`config.mk`:
```
export PLATFORM = ihp-sg13g2
export DESIGN_NAME = fft_result_serializer
export DESIGN_NICKNAME = d
export VERILOG_FILES = /design/src/rtl/fft_result_serializer.sv
export SDC_FILE = /design/constraint.sdc
export NUM_CORES = 1
export LEC_CHECK = 0
export ABC_AREA = 1
export BUFFER_PORTS_ARGS = -buffer_cell sg13g2_buf_2
export CAP_MARGIN = 20
export CORE_MARGIN = 20
export CORE_UTILIZATION = 55
export DETAILED_ROUTE_END_ITERATION = 16
export HOLD_SLACK_MARGIN = 0.02
export PLACE_DENSITY = 0.81
export SYNTH_ARGS = -nofsm -noshare
export SYNTH_HDL_FRONTEND = slang
export SYNTH_SLANG_ARGS = --single-unit
```
`constraint.sdc`:
```
create_clock -name i_clk -period 2.05 [get_ports i_clk]
set_clock_uncertainty 0.2 [all_clocks]
set_input_delay 0.41 -clock i_clk [delete_from_list [all_inputs] [get_ports i_clk]]
set_output_delay 0.41 -clock i_clk [all_outputs]
set_load 0.01 [all_outputs]
```
`src/rtl/fft_result_serializer.sv`:
```
`default_nettype none
// ============================================================================
// Module   : fft_result_serializer
// Purpose  : Snapshots one FFT result frame (NUM_POINTS complex words) and
//            streams it byte-by-byte to a UART transmitter with a
//            one-byte-in-flight start/done handshake.
//            Frame layout: SYNC_BYTE, then per bin the real word LSB-first,
//            followed by the imaginary word LSB-first when mode_im=1,
//            optionally followed by an XOR checksum byte.
// Ports    : i_clk, i_rst (async, active-low)
//            i_frame_valid, i_frame_re, i_frame_im, i_mode_im : frame input
//            o_tx_start, o_tx_byte, i_tx_done                 : UART_TX side
//            o_busy, o_frame_done, o_overrun                  : status
// Options  : FFT_SER_CHECKSUM_EN - append XOR of all data bytes to each frame
// Revision : 1.0 - initial release
// ============================================================================
module fft_result_serializer #(
  parameter int         NUM_POINTS = 16,
  parameter int         WORD_SIZE  = 16,
  parameter logic [7:0] SYNC_BYTE  = 8'hA5
) (
  input  logic                           i_clk,
  input  logic                           i_rst,
  input  logic                           i_frame_valid,
  input  logic [NUM_POINTS*WORD_SIZE-1:0] i_frame_re,
  input  logic [NUM_POINTS*WORD_SIZE-1:0] i_frame_im,
  input  logic                           i_mode_im,
  output logic                           o_tx_start,
  output logic [7:0]                     o_tx_byte,
  input  logic                           i_tx_done,
  output logic                           o_busy,
  output logic                           o_frame_done,
  output logic                           o_overrun
);

  localparam int BPW     = WORD_SIZE / 8;
  localparam int D_REAL  = NUM_POINTS * BPW;
  localparam int D_CPLX  = 2 * D_REAL;
`ifdef FFT_SER_CHECKSUM_EN
  localparam int CSUM_BYTES = 1;
`else
  localparam int CSUM_BYTES = 0;
`endif
  localparam int MAX_LEN = 1 + D_CPLX + CSUM_BYTES;
  localparam int IDX_W   = $clog2(MAX_LEN);
  // Index 0 is the header, so the last index equals the data+checksum count.
  localparam logic [IDX_W-1:0] LAST_REAL = IDX_W'(D_REAL + CSUM_BYTES);
  localparam logic [IDX_W-1:0] LAST_CPLX = IDX_W'(D_CPLX + CSUM_BYTES);

  typedef enum logic [1:0] {
    IDLE = 2'd0,
    SEND = 2'd1,
    WAIT = 2'd2,
    DONE = 2'd3
  } state_t;

  state_t                           state;
  state_t                           next_state;
  logic [IDX_W-1:0]                 idx;
  logic [IDX_W-1:0]                 last_idx;
  logic [IDX_W-1:0]                 data_idx;
  logic [NUM_POINTS*WORD_SIZE-1:0]  snap_re;
  logic [NUM_POINTS*WORD_SIZE-1:0]  snap_im;
  logic                             snap_mode;
  logic [2*NUM_POINTS*WORD_SIZE-1:0] interleaved;
  logic [2*NUM_POINTS*WORD_SIZE-1:0] data_flat;
  logic [7:0]                       data_byte;
  logic [7:0]                       cur_byte;
  logic                             active;
  logic                             accept;
  logic                             overrun_pulse;
  logic                             byte_acked;

  assign active     = (state == SEND) || (state == WAIT);
  // DONE behaves like IDLE for new frames so back-to-back frames lose no cycle.
  assign accept     = i_frame_valid && ((state == IDLE) || (state == DONE));
  assign last_idx   = snap_mode ? LAST_CPLX : LAST_REAL;
  assign data_idx   = idx - IDX_W'(1);
  assign byte_acked = (state == WAIT) && i_tx_done;

  // Complex mode: lay out {im[k], re[k]} per bin so the byte stream becomes a
  // plain LSB-first walk through one flat vector.
  genvar k;
  generate
    for (k = 0; k < NUM_POINTS; k++) begin : g_interleave
      assign interleaved[k*2*WORD_SIZE +: WORD_SIZE]             = snap_re[k*WORD_SIZE +: WORD_SIZE];
      assign interleaved[k*2*WORD_SIZE + WORD_SIZE +: WORD_SIZE] = snap_im[k*WORD_SIZE +: WORD_SIZE];
    end
  endgenerate

  assign data_flat = snap_mode ? interleaved
                               : {{(NUM_POINTS*WORD_SIZE){1'b0}}, snap_re};
  // Byte offset as {idx, 3'b000} avoids overflow of a narrow multiply.
  assign data_byte = data_flat[{data_idx, 3'b000} +: 8];

`ifdef FFT_SER_CHECKSUM_EN
  logic [7:0] csum;

  always_ff @(posedge i_clk or negedge i_rst) begin
    if (!i_rst) begin
      csum <= 8'h00;
    end else if (accept) begin
      csum <= 8'h00;
    end else if (byte_acked && (idx != '0) && (idx != last_idx)) begin
      csum <= csum ^ data_byte;
    end
  end

  always_comb begin
    cur_byte = data_byte;
    if (idx == '0) begin
      cur_byte = SYNC_BYTE;
    end else if (idx == last_idx) begin
      cur_byte = csum;
    end
  end
`else
  always_comb begin
    cur_byte = data_byte;
    if (idx == '0) begin
      cur_byte = SYNC_BYTE;
    end
  end
`endif

  always_ff @(posedge i_clk or negedge i_rst) begin
    if (!i_rst) begin
      state <= IDLE;
    end else begin
      state <= next_state;
    end
  end

  always_comb begin
    next_state   = state;
    o_tx_start   = 1'b0;
    o_busy       = active;
    o_frame_done = 1'b0;
    o_tx_byte    = active ? cur_byte : 8'h00;
    o_overrun    = overrun_pulse;
    case (state)
      IDLE: begin
        if (i_frame_valid) next_state = SEND;
      end
      SEND: begin
        o_tx_start = 1'b1;
        next_state = WAIT;
      end
      WAIT: begin
        if (i_tx_done) next_state = (idx == last_idx) ? DONE : SEND;
      end
      DONE: begin
        o_frame_done = 1'b1;
        next_state   = i_frame_valid ? SEND : IDLE;
      end
      default: next_state = IDLE;
    endcase
  end

  always_ff @(posedge i_clk or negedge i_rst) begin
    if (!i_rst) begin
      idx           <= '0;
      snap_re       <= '0;
      snap_im       <= '0;
      snap_mode     <= 1'b0;
      overrun_pulse <= 1'b0;
    end else begin
      overrun_pulse <= i_frame_valid && active;
      if (accept) begin
        snap_re   <= i_frame_re;
        snap_im   <= i_frame_im;
        snap_mode <= i_mode_im;
        idx       <= '0;
      end else if (state == DONE) begin
        idx <= '0;
      end else if (byte_acked && (idx != last_idx)) begin
        idx <= idx + IDX_W'(1);
      end
    end
  end

endmodule
`default_nettype wire

```
`ihp-sg13g2_excerpts/config.mk`:
```
# Excerpt of ihp-sg13g2/config.mk
# A value set with ?= is a default, which the design's own settings replace.
export DONT_USE_CELLS += \
sg13g2_lgcp_1 \
sg13g2_sighold \
sg13g2_slgcp_1 \
sg13g2_dfrbp_2
export IO_PLACER_V ?= Metal2
export IO_PLACER_H ?= Metal3
export CORE_MARGIN ?= 17.5
export PLACE_DENSITY ?= 0.65
export MIN_ROUTING_LAYER    ?= Metal2
export MAX_ROUTING_LAYER    ?= Metal5
```
`ihp-sg13g2_excerpts/tech.lef`:
```
# Excerpt of ihp-sg13g2/lef/sg13g2_tech.lef
LAYER Metal2
  TYPE ROUTING ;
  DIRECTION VERTICAL ;
  PITCH 0.48 ;
  WIDTH 0.20 ;
END Metal2
LAYER Metal3
  TYPE ROUTING ;
  DIRECTION HORIZONTAL ;
  PITCH 0.42 ;
  WIDTH 0.20 ;
END Metal3
LAYER Metal4
  TYPE ROUTING ;
  DIRECTION VERTICAL ;
  PITCH 0.48 ;
  WIDTH 0.20 ;
END Metal4
LAYER Metal5
  TYPE ROUTING ;
  DIRECTION HORIZONTAL ;
  PITCH 0.42 ;
  WIDTH 0.20 ;
END Metal5
# Excerpt of ihp-sg13g2/lef/sg13g2_stdcell.lef
SITE CoreSite
  CLASS CORE ;
  SIZE 0.48 BY 3.78 ;
END CoreSite
```
`ihp-sg13g2_excerpts/setRC.tcl`:
```
# Excerpt of ihp-sg13g2/setRC.tcl
# kohm/um and pF/um, for estimates until the routed wires are extracted.
set_layer_rc -layer Metal2 -resistance 2.53519E-03 -capacitance 1.69121E-04
set_layer_rc -layer Metal3 -resistance 1.54329E-03 -capacitance 1.82832E-04
set_layer_rc -layer Metal4 -resistance 6.31424E-04 -capacitance 1.66454E-04
set_layer_rc -layer Metal5 -resistance 6.84051E-04 -capacitance 8.57431E-05
set_wire_rc -signal -resistance 2.07259E-03 -capacitance 1.73072E-04
set_wire_rc -clock -resistance 2.48603E-03 -capacitance 1.44812E-04
```
`ihp-sg13g2_excerpts/cells.lib`:
```
/* An excerpt, not the whole library; the values are those that the flow read. Cells: for some kinds
   of gate, the type with the most total area after synthesis (run 1). It also covers part of the
   worst setup path after layout (run 1). Some of that path's arcs have their delay table, in full.
   Everything else is left out. */
/* ihp-sg13g2/lib/sg13g2_stdcell_typ_1p20V_25C.lib */
library (sg13g2_stdcell_typ_1p20V_25C) {
  delay_model : table_lookup;
  capacitive_load_unit (1,pf);
  leakage_power_unit : "1pW";
  time_unit : "1ns";
  voltage_unit : "1V";
  nom_temperature : 25;
  nom_voltage : 1.2;
  operating_conditions (sg13g2_stdcell_typ_1p20V_25C) {
    process : 1;
    temperature : 25;
    voltage : 1.2;
  }
  lu_table_template (TIMING_DELAY_7x7ds1) {
    variable_1 : input_net_transition;
    variable_2 : total_output_net_capacitance;
  }
  cell (sg13g2_a21oi_1) {
    area : 9.072;
    cell_leakage_power : 114.477;
    pin (Y) {
      direction : "output";
      function : "!((A1*A2)+B1)";
    }
    pin (A1) {
      direction : "input";
      capacitance : 0.00301392;
      rise_capacitance : 0.00298592;
      fall_capacitance : 0.00304192;
    }
    pin (A2) {
      direction : "input";
      capacitance : 0.00304949;
      rise_capacitance : 0.00309582;
      fall_capacitance : 0.00300316;
    }
    pin (B1) {
      direction : "input";
      capacitance : 0.00287829;
      rise_capacitance : 0.0029488;
      fall_capacitance : 0.00280779;
    }
  }
  cell (sg13g2_buf_2) {
    area : 9.072;
    pin (X) {
      direction : "output";
      function : "A";
      timing () {
        related_pin : "A";
        timing_sense : positive_unate;
        timing_type : combinational;
        cell_fall (TIMING_DELAY_7x7ds1) {
          index_1 ("0.0186, 0.0966, 0.174, 0.3294, 0.6408, 1.263, 2.5074");
          index_2 ("0.001, 0.0468, 0.078, 0.1296, 0.216, 0.36, 0.6");
          values ( \
            "0.0610477, 0.122568, 0.157706, 0.215185, 0.311077, 0.470558, 0.736255", \
            "0.0973287, 0.160149, 0.195372, 0.252816, 0.348678, 0.508213, 0.773823", \
            "0.121182, 0.185907, 0.221283, 0.278717, 0.374545, 0.533945, 0.799671", \
            "0.154834, 0.224317, 0.259635, 0.317004, 0.4127, 0.572011, 0.837483", \
            "0.200369, 0.278554, 0.314848, 0.371552, 0.466412, 0.625818, 0.890958", \
            "0.25536, 0.348347, 0.386094, 0.442896, 0.537948, 0.696205, 0.961124", \
            "0.323575, 0.436744, 0.478766, 0.539276, 0.635419, 0.794093, 1.05872" \
          );
        }
      }
    }
    pin (A) {
      direction : "input";
      capacitance : 0.00261926;
      rise_capacitance : 0.002663;
      fall_capacitance : 0.00257552;
    }
  }
  cell (sg13g2_dfrbpq_1) {
    area : 48.9888;
    cell_leakage_power : 510.516;
    pin (Q) {
      direction : "output";
      function : "IQ";
    }
    pin (CLK) {
      direction : "input";
      capacitance : 0.00276968;
      rise_capacitance : 0.00296935;
      fall_capacitance : 0.00253673;
    }
    pin (D) {
      direction : "input";
      capacitance : 0.00141962;
      rise_capacitance : 0.00140953;
      fall_capacitance : 0.00142972;
    }
    pin (RESET_B) {
      direction : "input";
      capacitance : 0.00508666;
      rise_capacitance : 0.00509659;
      fall_capacitance : 0.00507838;
    }
    ff (IQ,IQN) {
      clear : "RESET_B'";
      clocked_on : "CLK";
      next_state : "D";
    }
  }
  cell (sg13g2_inv_2) {
    area : 7.2576;
    pin (Y) {
      direction : "output";
      function : "!(A)";
      timing () {
        related_pin : "A";
        timing_sense : negative_unate;
        timing_type : combinational;
        cell_fall (TIMING_DELAY_7x7ds1) {
          index_1 ("0.0186, 0.0966, 0.174, 0.3294, 0.6408, 1.263, 2.5074");
          index_2 ("0.001, 0.0468, 0.078, 0.1296, 0.216, 0.36, 0.6");
          values ( \
            "0.0173028, 0.0716669, 0.106156, 0.163123, 0.258475, 0.417396, 0.68226", \
            "0.0342181, 0.117249, 0.15504, 0.213225, 0.308645, 0.46743, 0.732307", \
            "0.0429622, 0.15119, 0.195612, 0.259395, 0.357625, 0.516723, 0.781222", \
            "0.0539328, 0.201876, 0.259013, 0.336465, 0.4471, 0.613105, 0.878538", \
            "0.0687964, 0.27678, 0.354385, 0.456963, 0.594909, 0.787725, 1.07158", \
            "0.0883517, 0.380479, 0.491683, 0.632519, 0.819937, 1.06572, 1.40555", \
            "0.113438, 0.515765, 0.676644, 0.88139, 1.14059, 1.48104, 1.92428" \
          );
        }
      }
    }
    pin (A) {
      direction : "input";
      capacitance : 0.00567488;
      rise_capacitance : 0.0057764;
      fall_capacitance : 0.00557335;
    }
  }
  cell (sg13g2_mux2_1) {
    area : 18.144;
    cell_leakage_power : 246.339;
    pin (X) {
      direction : "output";
      function : "(!S*A0)+(S*A1)";
    }
    pin (A0) {
      direction : "input";
      capacitance : 0.00278055;
      rise_capacitance : 0.00282301;
      fall_capacitance : 0.00273808;
    }
    pin (A1) {
      direction : "input";
      capacitance : 0.00288461;
      rise_capacitance : 0.0029269;
      fall_capacitance : 0.00284232;
    }
    pin (S) {
      direction : "input";
      capacitance : 0.00505031;
      rise_capacitance : 0.00509659;
      fall_capacitance : 0.00500403;
    }
  }
  cell (sg13g2_nand2_1) {
    area : 7.2576;
    cell_leakage_power : 81.2456;
    pin (Y) {
      direction : "output";
      function : "!(A*B)";
    }
    pin (A) {
      direction : "input";
      capacitance : 0.00288593;
      rise_capacitance : 0.00292764;
      fall_capacitance : 0.00284422;
    }
    pin (B) {
      direction : "input";
      capacitance : 0.00297812;
      rise_capacitance : 0.00309603;
      fall_capacitance : 0.0028602;
    }
  }
}
```
* After elaboration in Yosys (flattened, before gate mapping) *
Cells that the tools add are included.

word-level totals
  flip-flop bits (word level) = 523
  bits of input ports = 517
  output and inout port bits = 12
  logic and storage cells = 40

operators by class
  add/subtract/negate cells = 2
  equality and inequality tests = 7
  shift-type cells = 1
  mux-type cells = 14
  reductions and logical operators = 10

operator list
  operator                                              count
  2-to-1 mux 512 bit                                    1
  variable part select 512 x 11 -> 8 bit                1
  2-to-1 mux 7 bit                                      4
  2-to-1 mux 8 bit                                      2
  case mux 2 bit (4 select lines)                       1
  adder 7 x 1 -> 7 bit (second input constant)          1
  equality test 7 bit                                   1
  zero test 7 bit                                       1
  inequality test 7 bit                                 1
  subtractor 7 x 1 -> 7 bit (second input constant)     1
  2-to-1 mux 2 bit                                      3
  equality test 2 bit (second input constant)           2
  logical AND 1 bit                                     4
  inequality test 2 bit (second input constant)         2
  2-to-1 mux 1 bit                                      3
  nonzero test 3 bit                                    1
  equality test 2 x 1 -> 1 bit (second input constant)  1
  zero test 2 bit                                       1
  logical OR 1 bit                                      2
  AND reduction 2 bit                                   1

* Logic depth before layout (Yosys ltp) *
Gate-level depths: netlist (run 1).

  word-level depth = 6
  depth in mapped cells = 17

* Worst setup path before layout (run 1) *
OpenSTA, ideal clock, no wires.

  path kind = register to output
  start = reg idx[0]
  end = out o_tx_byte[1]
  data arrival time = 1,204 ps
  data required time = 1,440 ps
  path slack = 236 ps
  cell stages (with the launch flop) = 17
  path through = dfrbpq_1 buf_8 nor2_2 buf_8 nand2_2 buf_4 nand2_2 nand2_2 buf_8 inv_4 buf_16 buf_16 nor2b_2 nand2_1 nand3_1 nand3_1 a21oi_1

on the way
  word-level cells in the longest chain between the ends = 4

RTL lines
  element                                 RTL line  source
  from (decl)                             59        logic [IDX_W-1:0] idx;
  from (signal assigned)                  177       idx <= idx + IDX_W'(1);
  subtractor 7 x 1 -> 7 bit               78        assign data_idx = idx - IDX_W'(1);
  variable part select 512 x 11 -> 8 bit  94        assign data_byte = data_flat[{data_idx, 3'b000} +: 8];
  2-to-1 mux 8 bit (*)                    120       if (idx == '0) begin
  2-to-1 mux 8 bit (*)                    139       o_tx_byte = active ? cur_byte : 8'h00;
  to (decl)                               29        output logic [7:0] o_tx_byte,

Every way passes the cells marked *; elsewhere a longest branch is shown, timed or not.

* Final worst setup path (run 1) *
  start = reg idx[1]
  end = out o_tx_byte[7]

Same word-level chain as after synthesis.

* Cells and area after synthesis (run 1), for the excerpt's cell types *
instances and area
  cell type                      count  area of all instances (sq um)
  dfrbpq_1                       523    25,621.1
  mux2_1                         380    6,894.7
  nand2_1                        636    4,615.8
  a21oi_1                        234    2,122.8
  buf_2                          93     843.7
  inv_2                          4      29.0
  types not in the excerpt (25)  1,169  11,223.8
  all cells                      3,039  51,351.1

* Cell delays on the worst setup path of the routed design (run 1) *
Loads are pin plus wire capacitance. Wire resistance can move a delay away from a plain table lookup.

start of the path
  path kind = register to output
  clock arrival at the launching flip-flop = 0.3393 ns

arc by arc
  cell type  pins      transitions   input wire delay (ns)  input transition (ns)  fanout  load (pF)  cell delay (ns)  output arrival (ns)
  dfrbpq_1   CLK -> Q  rise -> rise  0.0000                 0.0261                 2       0.0187     0.2113           0.5506
  buf_8      A -> X    rise -> rise  0.0002                 0.0834                 8       0.0516     0.1072           0.6580
  inv_2      A -> Y    rise -> fall  0.0004                 0.0399                 4       0.0224     0.0508           0.7093
  buf_1      A -> X    fall -> fall  0.0001                 0.0430                 2       0.0178     0.1045           0.8138
  buf_4      A -> X    fall -> fall  0.0003                 0.0636                 8       0.0680     0.1287           0.9429
  buf_1      A -> X    fall -> fall  0.0020                 0.0673                 4       0.0350     0.1547           1.0997
  nand2_1    A -> Y    fall -> rise  0.0001                 0.1140                 1       0.0091     0.0790           1.1788
  a21oi_1    A2 -> Y   rise -> fall  0.0001                 0.0681                 1       0.0075     0.0911           1.2701
  nor2_1     B -> Y    fall -> rise  0.0001                 0.0701                 1       0.0131     0.1265           1.3967
  nand2_1    B -> Y    rise -> fall  0.0003                 0.1306                 1       0.0247     0.1840           1.5809
  a21oi_1    A2 -> Y   fall -> rise  0.0009                 0.1540                 1       0.0075     0.1375           1.7194
  nand2_2    A -> Y    rise -> fall  0.0001                 0.0963                 1       0.0149     0.0853           1.8047
  nand2_2    A -> Y    fall -> rise  0.0003                 0.0660                 1       0.0183     0.0621           1.8672
  nor2_2     B -> Y    rise -> fall  0.0004                 0.0535                 1       0.0128     0.0476           1.9152
  nor2b_2    A -> Y    fall -> rise  0.0002                 0.0496                 1       0.0166     0.0870           2.0025
  a21oi_2    A2 -> Y   rise -> fall  0.0004                 0.0869                 1       0.0068     0.0785           2.0814
  buf_2      A -> X    fall -> fall  0.0001                 0.0537                 1       0.0260     0.1107           2.1922

end of the path
  data arrival time = 2.1932 ns
  data required time = 1.4400 ns
  path slack = -0.7532 ns

==> summary.txt, run 1 <==
Detailed routing
  – Routed wire length: 189000 µm
  – DR vias: 31.4k
  – Via/cell ratio: 7.17
  – Drt first pass iters: 6
  – DRC violations left: 0
  – DR WL/cell: 43.2 µm
  – Initial detailed-routing violation count: 4137
  – Final ANT Viol Nets: 0

Critical path
  – Cells along the critical path: buf_8 > inv_2 > buf_1 > buf_4 > buf_1 > nand2_1 > a21oi_1 > nor2_1 > nand2_1 > a21oi_1 > nand2_2 > nand2_2 > nor2_2 > nor2b_2 > a21oi_2 > buf_2
  – CP Launch Type: flip-flop
  – CP bufs+invs: 6
  – Crit Path Max Fanout: 8
  – Max incr delay on CP: 0.21 ns
  – RR Startpoint: idx[0]$_DFFE_PN0P_
  – CP endpoint kind: primary output
  – Req. time, crit path: 1.44 ns
  – CP startpoint: idx[1]$_DFFE_PN0P_
  – Largest delay contributor family on the critical path: simple AND/OR/NAND/NOR gates
  – Arr. time, crit path: 2.19 ns
  – Kind of critical path: reg2out
  – CP max stage cell: dfrbpq_1

GRT
  – Most Crowded Layer GR: Metal2
  – Vias in the first global route: 28.0k
  – Metal3 Usage GRT: 0.274
  – Global-route wire length before repair: 238000 µm
  – Metal4 capacity usage during global routing: 0.0549
  – GRT Util Overall: 0.183
  – Largest net degree at the start of global routing: 17
  – Gr ovfl total: 0
  – Metal2 GRT Util: 0.420
  – Initial antenna violation count: 1

Power and ir drop
  – Power share of the combinational group: 0.379
  – Clock Power Share: 0.192
  – Power per cell area: 787 nW/µm²
  – Net Sw Power: 17.9 mW
  – Leakage: 2180 nW
  – Switch share: 0.327
  – P_int: 36.9 mW
  – VDD IR max: 0.0231 V
  – Final Power: 54.8 mW
  – Register share of total power: 0.428

Clocking
  – Clock sinks: 523
  – Reg clk slew, reported paths: 0.03 ns
  – Clk Latency, worst-skew pair: 0.35 ns
  – Root buf cell: buf_16
  – CTS H-tree depth: 4
  – CTS tree: built
  – Total CTS buffers: 83
  – Clk buf depth: 3

Placement
  – Gpl congestion: 0.602
  – Port Buffers: 528
  – Dpl hpwl: 126000 µm

Finish
  – Layout Nets: 4882
  – Fillers: 3347
  – Most frequent cells in the layout: buf_2 (640), nand2_1 (617), dfrbpq_1 (520)
  – Share of layout cells above drive strength 1: 0.220
  – P&R area growth vs syn: 35.5%
  – Commonest non-fill, non-tap cell in the layout: buf_2

Timing
  – Crit share post-route: 1.37
  – Worst-margin pin slew: 0.422 ns
  – Setup violators final: 10
  – F_max: 357 MHz
  – Final hold vios: 0
  – Max Slew Vio Count: 0
  – Slew headroom: 0.832
  – Fin crit period: 2.80 ns
  – Setup ws final: -0.753 ns
  – RSZ-0062 raised after global routing: true
  – Hold slack: 0.0522 ns
  – Max-fanout violation count: 1

Die
  – Die area: 119000 µm²
  – Die height: 346 µm
  – Ports: 529
  – # rows: 80
  – Initial core utilization: 0.556
  – Tap Count: 0
  – Die width: 346 µm
  – Core area: 92300 µm²

Yosys
  – Register bit total from synthesis: 523
  – Syn Std Cell Area: 51400 µm²
  – Post-synth cell types: 31
  – Post-synthesis net count: 3556
  – Synth Area per Inst: 16.9 µm²
  – Synthesized instance count: 3039
  – Seq/Total Area, Yosys: 0.499
  – Yosys warning total: 1

Worst hold path
  – Hold_sp: i_frame_re[229]
  – Tightest Hold Check Type: in2reg

Job
  – Max Cap Violations: 0

Status
  – Failing checks: fanout limit, setup timing
  – Outcome: finished with violations
[cells in the mapped netlist]
library cell    n  area, µm²
nand2_1       636       4620
dfrbpq_1      523      25600
mux2_1        380       6890
nand3_1       279       2530
nor2_1        264       1920
a21oi_1       234       2120
inv_1         143        778
o21ai_1       111       1010
buf_2          93        844
buf_4          71       1030
nor2b_1        66        599
buf_8          53       1250
nand2b_1       50        454
a22oi_1        49        532
nor3_1         18        163
nand2_2        13        142
nor2_2         12        131
buf_16          6        272
a21o_1          4       50.8
buf_1           4       29.0
inv_2           4       29.0
inv_4           3       32.7
nand3b_1        3       38.1
nand4_1         3       32.7
nor2b_2         3       38.1
nor3_2          3       49.0
xnor2_1         3       43.5
a21oi_2         2       29.0
and2_1          2       18.1
inv_8           2       36.3
nor4_1          2       21.8
[cells by family after synthesis]
family / count (synthesis) / synth area share
AND/OR/NAND/NOR: 1354 / 0.209
flip-flops: 523 / 0.499
AO/OA/AOI/OAI: 400 / 0.0729
multiplexers: 380 / 0.134
buffers and inverters: 379 / 0.0838
XOR/XNOR: 3 / 0.000848
[worst paths after layout]
kind | to | slack (ns) | depth (start not counted)
worst max-delay path | o_tx_byte[7] | -0.75 | 16
worst min-delay path | snap_re[229]$_DFFE_PN0P_ | 0.05 | 3
worst max register to register | idx[3]$_DFFE_PN0P_ | -0.15 | 12
worst min register to register | snap_im[69]$_DFFE_PN0P_ | 0.10 | 2
max in group asynchronous | snap_im[69]$_DFFE_PN0P_ | 0.79 | 5
min in group asynchronous | snap_im[184]$_DFFE_PN0P_ | 0.30 | 2
[cell type report]
| class | count | area (µm²) | share of cell area |
|---|---|---|---|
| sequential | 523 | 25600 | 0.368 |
| multi-input combinational | 2137 | 21600 | 0.310 |
| timing repair buffer | 1468 | 17000 | 0.245 |
| clock buffer | 98 | 4450 | 0.0639 |
| inverter | 152 | 885 | 0.0127 |
| antenna | 1 | 5.44 | 0.0000782 |
[sequential cells by signal (all words and copies together) (netlist names)]
signal     flops
idx            7
snap_re      256
snap_im      256
o_overrun      1
snap_mode      1
state          2
[power by group through the flow]
stage                     registers, mW  clock network [mW]  logic (mW)
after CTS                          23.1                10.2        18.4
after floorplan                    21.8                   0        12.4
after global routing               23.6                10.8        21.6
after detailed placement           23.2                   0        17.2
final                              23.5                10.5        20.8
after global placement             23.1                   0        16.9
[per-layer routing]
metal   vias to the layer above  share of wire  routed length (µm)
Metal4                      340           0.18               33200
Metal5                        -         0.0094                1780
Metal1                    13200              -                   -
Metal3                     3251           0.39               74400
Metal2                    14600           0.42               79800
[tightest hold or removal path: stages]
cell and delay [ns]:
buf_2 0.06, nor2_1 0.06, a21oi_1 0.03
[stage by stage]
step           cells  area, µm²  TNS [ns]  utilization  setup slack, ns
2_1_floorplan   3039      51400         0            -            0.236
3_3_place_gp    3888      58300     -1.53        0.632           -0.262
3_5_place_dp    3891      58300     -1.50        0.632           -0.240
4_1_cts         4225      67100     -3.42        0.727           -0.453
5_1_grt         4379      69600     -5.93        0.754           -0.821
6_report        4379      69600     -5.39        0.754           -0.753
[timing repair]
action / CTS / global route
hold buffers: 211 / 142
endpoints found under the setup margin: 8 / 16
pin swaps: 50 / 16
setup buffers: 27 / 12
endpoints found under the hold margin: 211 / 142
resized for setup: 111 / 15
(Power assumes the default switching activity.)
==> inputs of run 2 (changes only) <==
- TNS_END_PERCENT: not set -> 20
==> run 2 against run 1 <==
  * The flow still finishes with violations (fanout limit, setup timing)
  * First-iteration DRC count rose by 7.0%
  * Non-clock buffer count did not move
  * Cell count did not move
  * Via count rose by 1.3%
  * Die area did not move
  * Sequential share of layout area fell by 0.10 points
  * Total power rose by 0.38%
  * Final area rose by 0.27%
  * Flip-flop and latch count did not move
  * Worst setup slack improved by 0.041 ns
  * Wire length rose by 1.8%
  * Utilization rose by 0.21 points
  * Largest power group unchanged
  * Highest routed layer unchanged
==> summary.txt, run 2 (same netlist as run 1, synthesis figures left out) <==
Finish
  – Final Instance Count excl. Fillers: 4379 (unchanged)
  – Most frequent cells in the layout: buf_2 (640), nand2_1 (612), dfrbpq_1 (520)
  – Share of layout cells above drive strength 1: 0.225 (+0.00457)
  – Fillers: 3323 (-0.72%)
  – Commonest non-fill, non-tap cell in the layout: buf_2
  – Layout Nets: 4882 (unchanged)
  – Seq. cell area: 25600 µm² (unchanged)
  – P&R area growth vs syn: 35.9%
  – Final instance area: 69800 µm² (+0.27%)
  – Biggest regs: snap_im x256, snap_re x256, idx x7
  – Util after Layout: 0.756 (+0.00206)
  – Area occupied by multi-input gates: 21600 µm² (+0.31%)

Placement
  – Dpl hpwl: 126000 µm (unchanged)
  – Gpl congestion: 0.602 (unchanged)
  – Placed Instances: 3891 (unchanged)
  – Post-DP Area: 58300 µm² (unchanged)
  – Pre-CTS WS: -0.240 ns (unchanged)
  – Port Buffers: 528 (unchanged)

Critical path
  – Req. time, crit path: 1.44 ns (about the same)
  – Kind of critical path: reg2out
  – CP max stage cell: dfrbpq_2
  – RR Startpoint: idx[0]$_DFFE_PN0P_
  – Arr. time, crit path: 2.15 ns (-0.04 ns)
  – Max incr delay on CP: 0.21 ns (about the same)
  – Crit path top cell by count: nand3_1
  – R2R Path End: idx[3]$_DFFE_PN0P_
  – Crit Path Max Fanout: 8 (unchanged)
  – CP endpoint kind: primary output
  – Cells on worst reg2reg path: 11 (-1)
  – FF-to-FF setup slack: -0.25 ns (-0.10 ns)
  – Cells along the critical path: nor2_2 > buf_8 > xnor2_1 > buf_8 > buf_16 > buf_2 > nand3_1 > nand3_1 > nand3_1 > nand3_1 > a21oi_1 > buf_2
  – CP Launch Type: flip-flop

Power and ir drop
  – Power share of the combinational group: 0.381 (+0.002)
  – Leakage: 2180 nW (about the same)
  – P_int: 36.9 mW (+0.17%)
  – Final Power: 55.0 mW (+0.38%)
  – Register share of total power: 0.427 (about the same)
  – Net Sw Power: 18.1 mW (+0.81%)
  – VDD IR max: 0.0324 V (+40%)
  – Power per cell area: 788 nW/µm² (+0.11%)
  – Switch share: 0.328 (+0.00139)
  – Clock Power Share: 0.192 (about the same)

Timing
  – Setup violators final: 15 (+5)
  – Fin crit period: 2.76 ns (-0.0413 ns)
  – Worst-margin pin slew: 0.431 ns (+0.00903 ns)
  – Slew headroom: 0.828 (-0.00360)
  – RSZ-0062 raised after global routing: true
  – Max-fanout violation count: 1 (unchanged)
  – Max Slew Vio Count: 0 (unchanged)
  – Hold slack: 0.0630 ns (+0.0108 ns)
  – Post-route setup TNS: -6.03 ns (-0.638 ns)
  – F_max: 362 MHz (+1.5%)
  – Setup ws final: -0.712 ns (+0.0413 ns)
  – Crit share post-route: 1.35 (-0.0202)
  – Final hold vios: 0 (unchanged)

Clocking
  – Root buf cell: buf_16
  – CTS tree: built
  – Clock sinks: 523 (unchanged)
  – Reg clk slew, reported paths: 0.03 ns (about the same)
  – Total CTS buffers: 83 (unchanged)
  – CTS H-tree depth: 4 (unchanged)
  – Clk Latency, worst-skew pair: 0.34 ns (about the same)
  – Clk buf depth: 3 (unchanged)

Status
  – Failing checks: fanout limit, setup timing
  – Outcome: finished with violations

Detailed routing
  – WL Metal3: 74900 µm (+0.73%)
  – WL Metal4: 33900 µm (+2.2%)
  – Via/cell ratio: 7.26 (+1.3%)
  – Final ANT Viol Nets: 0 (unchanged)
  – Drt first pass iters: 5 (-1)
  – Initial detailed-routing violation count: 4428 (+7.0%)
  – WL Metal2: 81500 µm (+2.2%)
  – Top sig layer: Metal5
  – DRC violations left: 0 (unchanged)
  – DR vias: 31.8k (+1.3%)
  – Routed wire length: 193000 µm (+1.8%)
  – DR WL/cell: 44.0 µm (+1.8%)

Worst hold path
  – Worst Hold Depth: 3 (unchanged)
  – Hold_sp: i_frame_re[91]
  – Hold Crit Endpoint: snap_re[91]$_DFFE_PN0P_
  – Tightest Hold Check Type: in2reg

Die
  – Die width: 346 µm (unchanged)
  – Initial core utilization: 0.556 (unchanged)
  – Ports: 529 (unchanged)
  – Tap Count: 0 (unchanged)
  – # rows: 80 (unchanged)
  – Die area: 119000 µm² (unchanged)
  – Die height: 346 µm (unchanged)
  – Core area: 92300 µm² (unchanged)

GRT
  – Initial antenna violation count: 2 (+1)
  – Largest net degree at the start of global routing: 17 (unchanged)
  – Vias in the first global route: 27.9k (-0.44%)
  – Gr ovfl total: 0 (unchanged)
  – GRT Util Overall: 0.182 (-0.000499)
  – Global-route wire length before repair: 238000 µm (-0.13%)

Job
  – Max Cap Violations: 0 (unchanged)
run 2: changes by cell type in the layout (fill, tap and decap cells not counted), moves of 5 or more:
cell / change
a21oi_1: -7
nand2_2: +5
a21oi_2: +7
nand2_1: -5
buf_1: -14
dlygate4sd3_1: +9
run 2: critical path, delay by kind of cell (launching register included):
family / cells / cell delay [ns]
simple gates: 5 / 0.71
xor+xnor: 1 / 0.19
flops: 1 / 0.21
compound gates: 1 / 0.11
buf+inv: 5 / 0.57
run 2: final cells by class:
class	instances	area share
Clock buffer	98	0.0637
Timing Repair Buffer	1468	0.246
Antenna cell	1	0.0000780
Multi-Input combinational cell	2137	0.310
Sequential cell	523	0.367
Inverter	152	0.0127
run 2: metal layers:
metal   vias to the layer above  global-route usage
Metal4                      331              0.0523
Metal2                    14900               0.421
Metal5                        -            0.000692
Metal1                    13200                   -
Metal3                     3369               0.274
run 2: what timing repair did:
| item | in CTS | in global routing |
|---|---|---|
| hold buffers | 211 | 151 |
| setup endpoints to repair | 8 | 20 |
| setup buffers | 16 | 16 |
| endpoints found under the hold margin | 211 | 151 |
| resized for setup | 80 | 76 |
| cloned | 0 | 0 |
| pin swaps | 28 | 41 |
run 2: worst max path at each step:
stage,start,to,slack (ns),depth (start not counted)
6_report,idx[0]$_DFFE_PN0P_,o_tx_byte[6],-0.71,12
5_1_grt,idx[0]$_DFFE_PN0P_,o_tx_byte[4],-0.81,12
4_1_cts,idx[2]$_DFFE_PN0P_,o_tx_byte[0],-0.45,13
3_5_place_dp,idx[0]$_DFFE_PN0P_,o_tx_byte[0],-0.24,13
3_3_place_gp,idx[2]$_DFFE_PN0P_,o_tx_byte[0],-0.26,12
2_1_floorplan,idx[0]$_DFFE_PN0P_,o_tx_byte[1],0.24,16
run 2: power groups by stage:
stage               sequential (mW)  clock (mW)  combinational [mW]
floorplan                      21.8           0                12.4
global placement               23.1           0                16.9
detailed placement             23.2           0                17.2
CTS                            23.1        10.2                18.2
global route                   23.7        10.8                21.8
finish                         23.5        10.5                21.0
==> inputs of run 3 (changes only) <==
- clock period: 2.05 -> 2.8 ns (I/O delays scaled with it)
==> run 3 against run 2 <==
  * The flow still finishes with violations (fanout limit, setup timing)
  * Global-route usage down 1.9 points
  * Largest cell class unchanged
  * Critical path depth up 1
  * Highest routed layer unchanged
  * Clock power decreased by 28%
  * Via count is 17% lower
  * Sequential power down 28%
  * Utilization decreased by 8.6 points
  * Wire length down 20%
==> summary.txt, run 3 (same netlist as run 1, synthesis figures left out) <==
GRT
  – Gr ovfl total: 0 (unchanged)
  – Metal4 capacity usage during global routing: 0.0185 (-0.0339)
  – Metal2 GRT Util: 0.380 (-0.0410)
  – Most Crowded Layer GR: Metal2
  – Global-route wire length before repair: 213000 µm (-11%)
  – Initial antenna violation count: 0 (-2)
  – GRT Util Overall: 0.163 (-0.0192)
  – Largest net degree at the start of global routing: 17 (unchanged)
  – Metal3 Usage GRT: 0.265 (-0.00899)
  – Vias in the first global route: 25.6k (-8.3%)

Worst hold path
  – Tightest Hold Check Type: reg2reg

Timing
  – Fin crit period: 2.81 ns
  – RSZ-0062 raised after global routing: true
  – Setup violators final: 3 (-12)
  – Max-fanout violation count: 1 (unchanged)
  – Slew headroom: 0.870 (+0.0415)
  – Worst-margin pin slew: 0.326 ns (-0.104 ns)
  – F_max: 356 MHz
  – Final hold vios: 0 (unchanged)
  – Hold slack: 0.0944 ns (+0.0314 ns)
  – Max Slew Vio Count: 0 (unchanged)
  – Post-route setup TNS: -0.0180 ns (+6.01 ns)
  – Setup ws final: -0.0114 ns (+0.700 ns)
  – Crit share post-route: 1.00

Detailed routing
  – DR WL/cell: 39.5 µm (-10%)
  – WL Metal4: 16200 µm (-52%)
  – Final ANT Viol Nets: 0 (unchanged)
  – Drt first pass iters: 5 (unchanged)
  – DR vias: 26.5k (-17%)
  – WL Metal2: 68600 µm (-16%)
  – WL Metal3: 68800 µm (-8.1%)
  – Via/cell ratio: 6.76 (-7.0%)
  – Routed wire length: 155000 µm (-20%)
  – Initial detailed-routing violation count: 2509 (-43%)
  – DRC violations left: 0 (unchanged)

Die
  – Die height: 346 µm (unchanged)
  – Die area: 119000 µm² (unchanged)
  – Die width: 346 µm (unchanged)
  – Initial core utilization: 0.556 (unchanged)
  – Tap Count: 0 (unchanged)
  – # rows: 80 (unchanged)
  – Core area: 92300 µm² (unchanged)
  – Ports: 529 (unchanged)

Placement
  – Placed Instances: 3789 (-2.6%)
  – Post-DP Area: 56200 µm² (-3.7%)
  – Gpl congestion: 0.599 (-0.45%)
  – Port Buffers: 528 (unchanged)
  – Pre-CTS WS: -0.00538 ns (+0.235 ns)
  – Dpl hpwl: 125000 µm (-0.86%)

Power and ir drop
  – Power per cell area: 605 nW/µm² (-23%)
  – Leakage: 2420 nW (+11%)
  – VDD IR max: 0.0147 V (-55%)
  – Final Power: 37.4 mW (-32%)

Finish
  – P&R area growth vs syn: 20.5%
  – Share of layout cells above drive strength 1: 0.221 (-0.00382)
  – Util after Layout: 0.670 (-0.0857)
  – Biggest regs: snap_im x256, snap_re x256, idx x7
  – Area occupied by multi-input gates: 21600 µm² (-0.23%)
  – Antenna fix cells: 0 (-1)
  – Fillers: 4202 (+26%)
  – Final instance area: 61900 µm² (-11%)
  – Most frequent cells in the layout: nand2_1 (624), buf_2 (599), dfrbpq_1 (520)
  – Layout Nets: 4419 (-9.5%)
  – Commonest non-fill, non-tap cell in the layout: nand2_1
  – Seq. cell area: 25600 µm² (unchanged)
  – Final Instance Count excl. Fillers: 3915 (-11%)

Clocking
  – Total CTS buffers: 83 (unchanged)
  – Root buf cell: buf_16
  – Reg clk slew, reported paths: 0.03 ns (about the same)
  – CTS H-tree depth: 4 (unchanged)
  – CTS tree: built
  – Clk buf depth: 3 (unchanged)
  – Clk Latency, worst-skew pair: 0.34 ns (about the same)
  – Clock sinks: 523 (unchanged)

Critical path
  – Req. time, crit path: 2.04 ns (+0.60 ns)
  – CP Launch Type: flip-flop
  – Crit Path Max Fanout: 8 (unchanged)
  – Arr. time, crit path: 2.05 ns (-0.10 ns)
  – Kind of critical path: reg2out
  – CP endpoint kind: primary output

Job
  – Max Cap Violations: 0 (unchanged)

Status
  – Failing checks: fanout limit, setup timing
  – Outcome: finished with violations
run 3: cell count changes in the layout (fill, tap and decap cells not counted), moves of 3 or more:
cell           previous run  this run
buf_1                   320       324
buf_16                  103        99
buf_2                   640       599
buf_8                    93        31
dlygate4sd3_1           362         0
inv_4                     5         2
nand2_1                 612       624
nand2_2                  37        25
nor2_1                  255       259
nor2_2                   21        17
run 3: path summary, 6_finish.rpt:
path,start,to,slack (ns),depth (start not counted)
worst max-delay path,idx[1]$_DFFE_PN0P_,o_tx_byte[1],-0.01,13
worst min-delay path,snap_im[111]$_DFFE_PN0P_,snap_im[111]$_DFFE_PN0P_,0.09,2
worst max register to register,state[0]$_DFFE_PN0P_,snap_im[128]$_DFFE_PN0P_,0.79,8
worst min register to register,snap_im[111]$_DFFE_PN0P_,snap_im[111]$_DFFE_PN0P_,0.09,2
max in group asynchronous,i_rst,snap_im[197]$_DFFE_PN0P_,1.32,4
min in group asynchronous,i_rst,snap_re[190]$_DFFE_PN0P_,0.39,2
run 3: layout make-up:
cell class                      instances  share of cell area
Clock buffer                           98              0.0719
Inverter                              152              0.0145
Multi-Input combinational cell       2137               0.349
Sequential cell                       523               0.414
Timing Repair Buffer                 1005               0.150
run 3: worst max-delay path, cell delays in order (launching register included):
cell      delay [ns]
dfrbpq_1        0.21
buf_8           0.11
inv_2           0.05
nor2_1          0.13
buf_4           0.17
buf_4           0.14
buf_1           0.09
a22oi_1         0.12
nand3_1         0.08
nand3_1         0.15
nand3_1         0.07
nand3_1         0.10
a21oi_2         0.16
buf_2           0.13
run 3: report_power, final:
part | internal (mW) | total [mW] | switching [mW]
sequential | 15.1 | 17.0 | 1.91
clock | 5.07 | 7.51 | 2.43
combinational | 5.77 | 12.9 | 7.14
run 3: layer usage:
metal / part of all wire / vias to the layer above
Metal1: - / 12300
Metal2: 0.44 / 12300
Metal3: 0.45 / 1754
Metal4: 0.10 / 99
Metal5: 0.0062 / -
run 3: repair_timing:
item | 4_1_cts | 5_1_grt
endpoints found under the setup margin | 8 | 8
pin swaps | 11 | 44
hold buffers | 0 | 0
cloned | 0 | 0
resized for setup | 65 | 167
setup buffers | 11 | 20
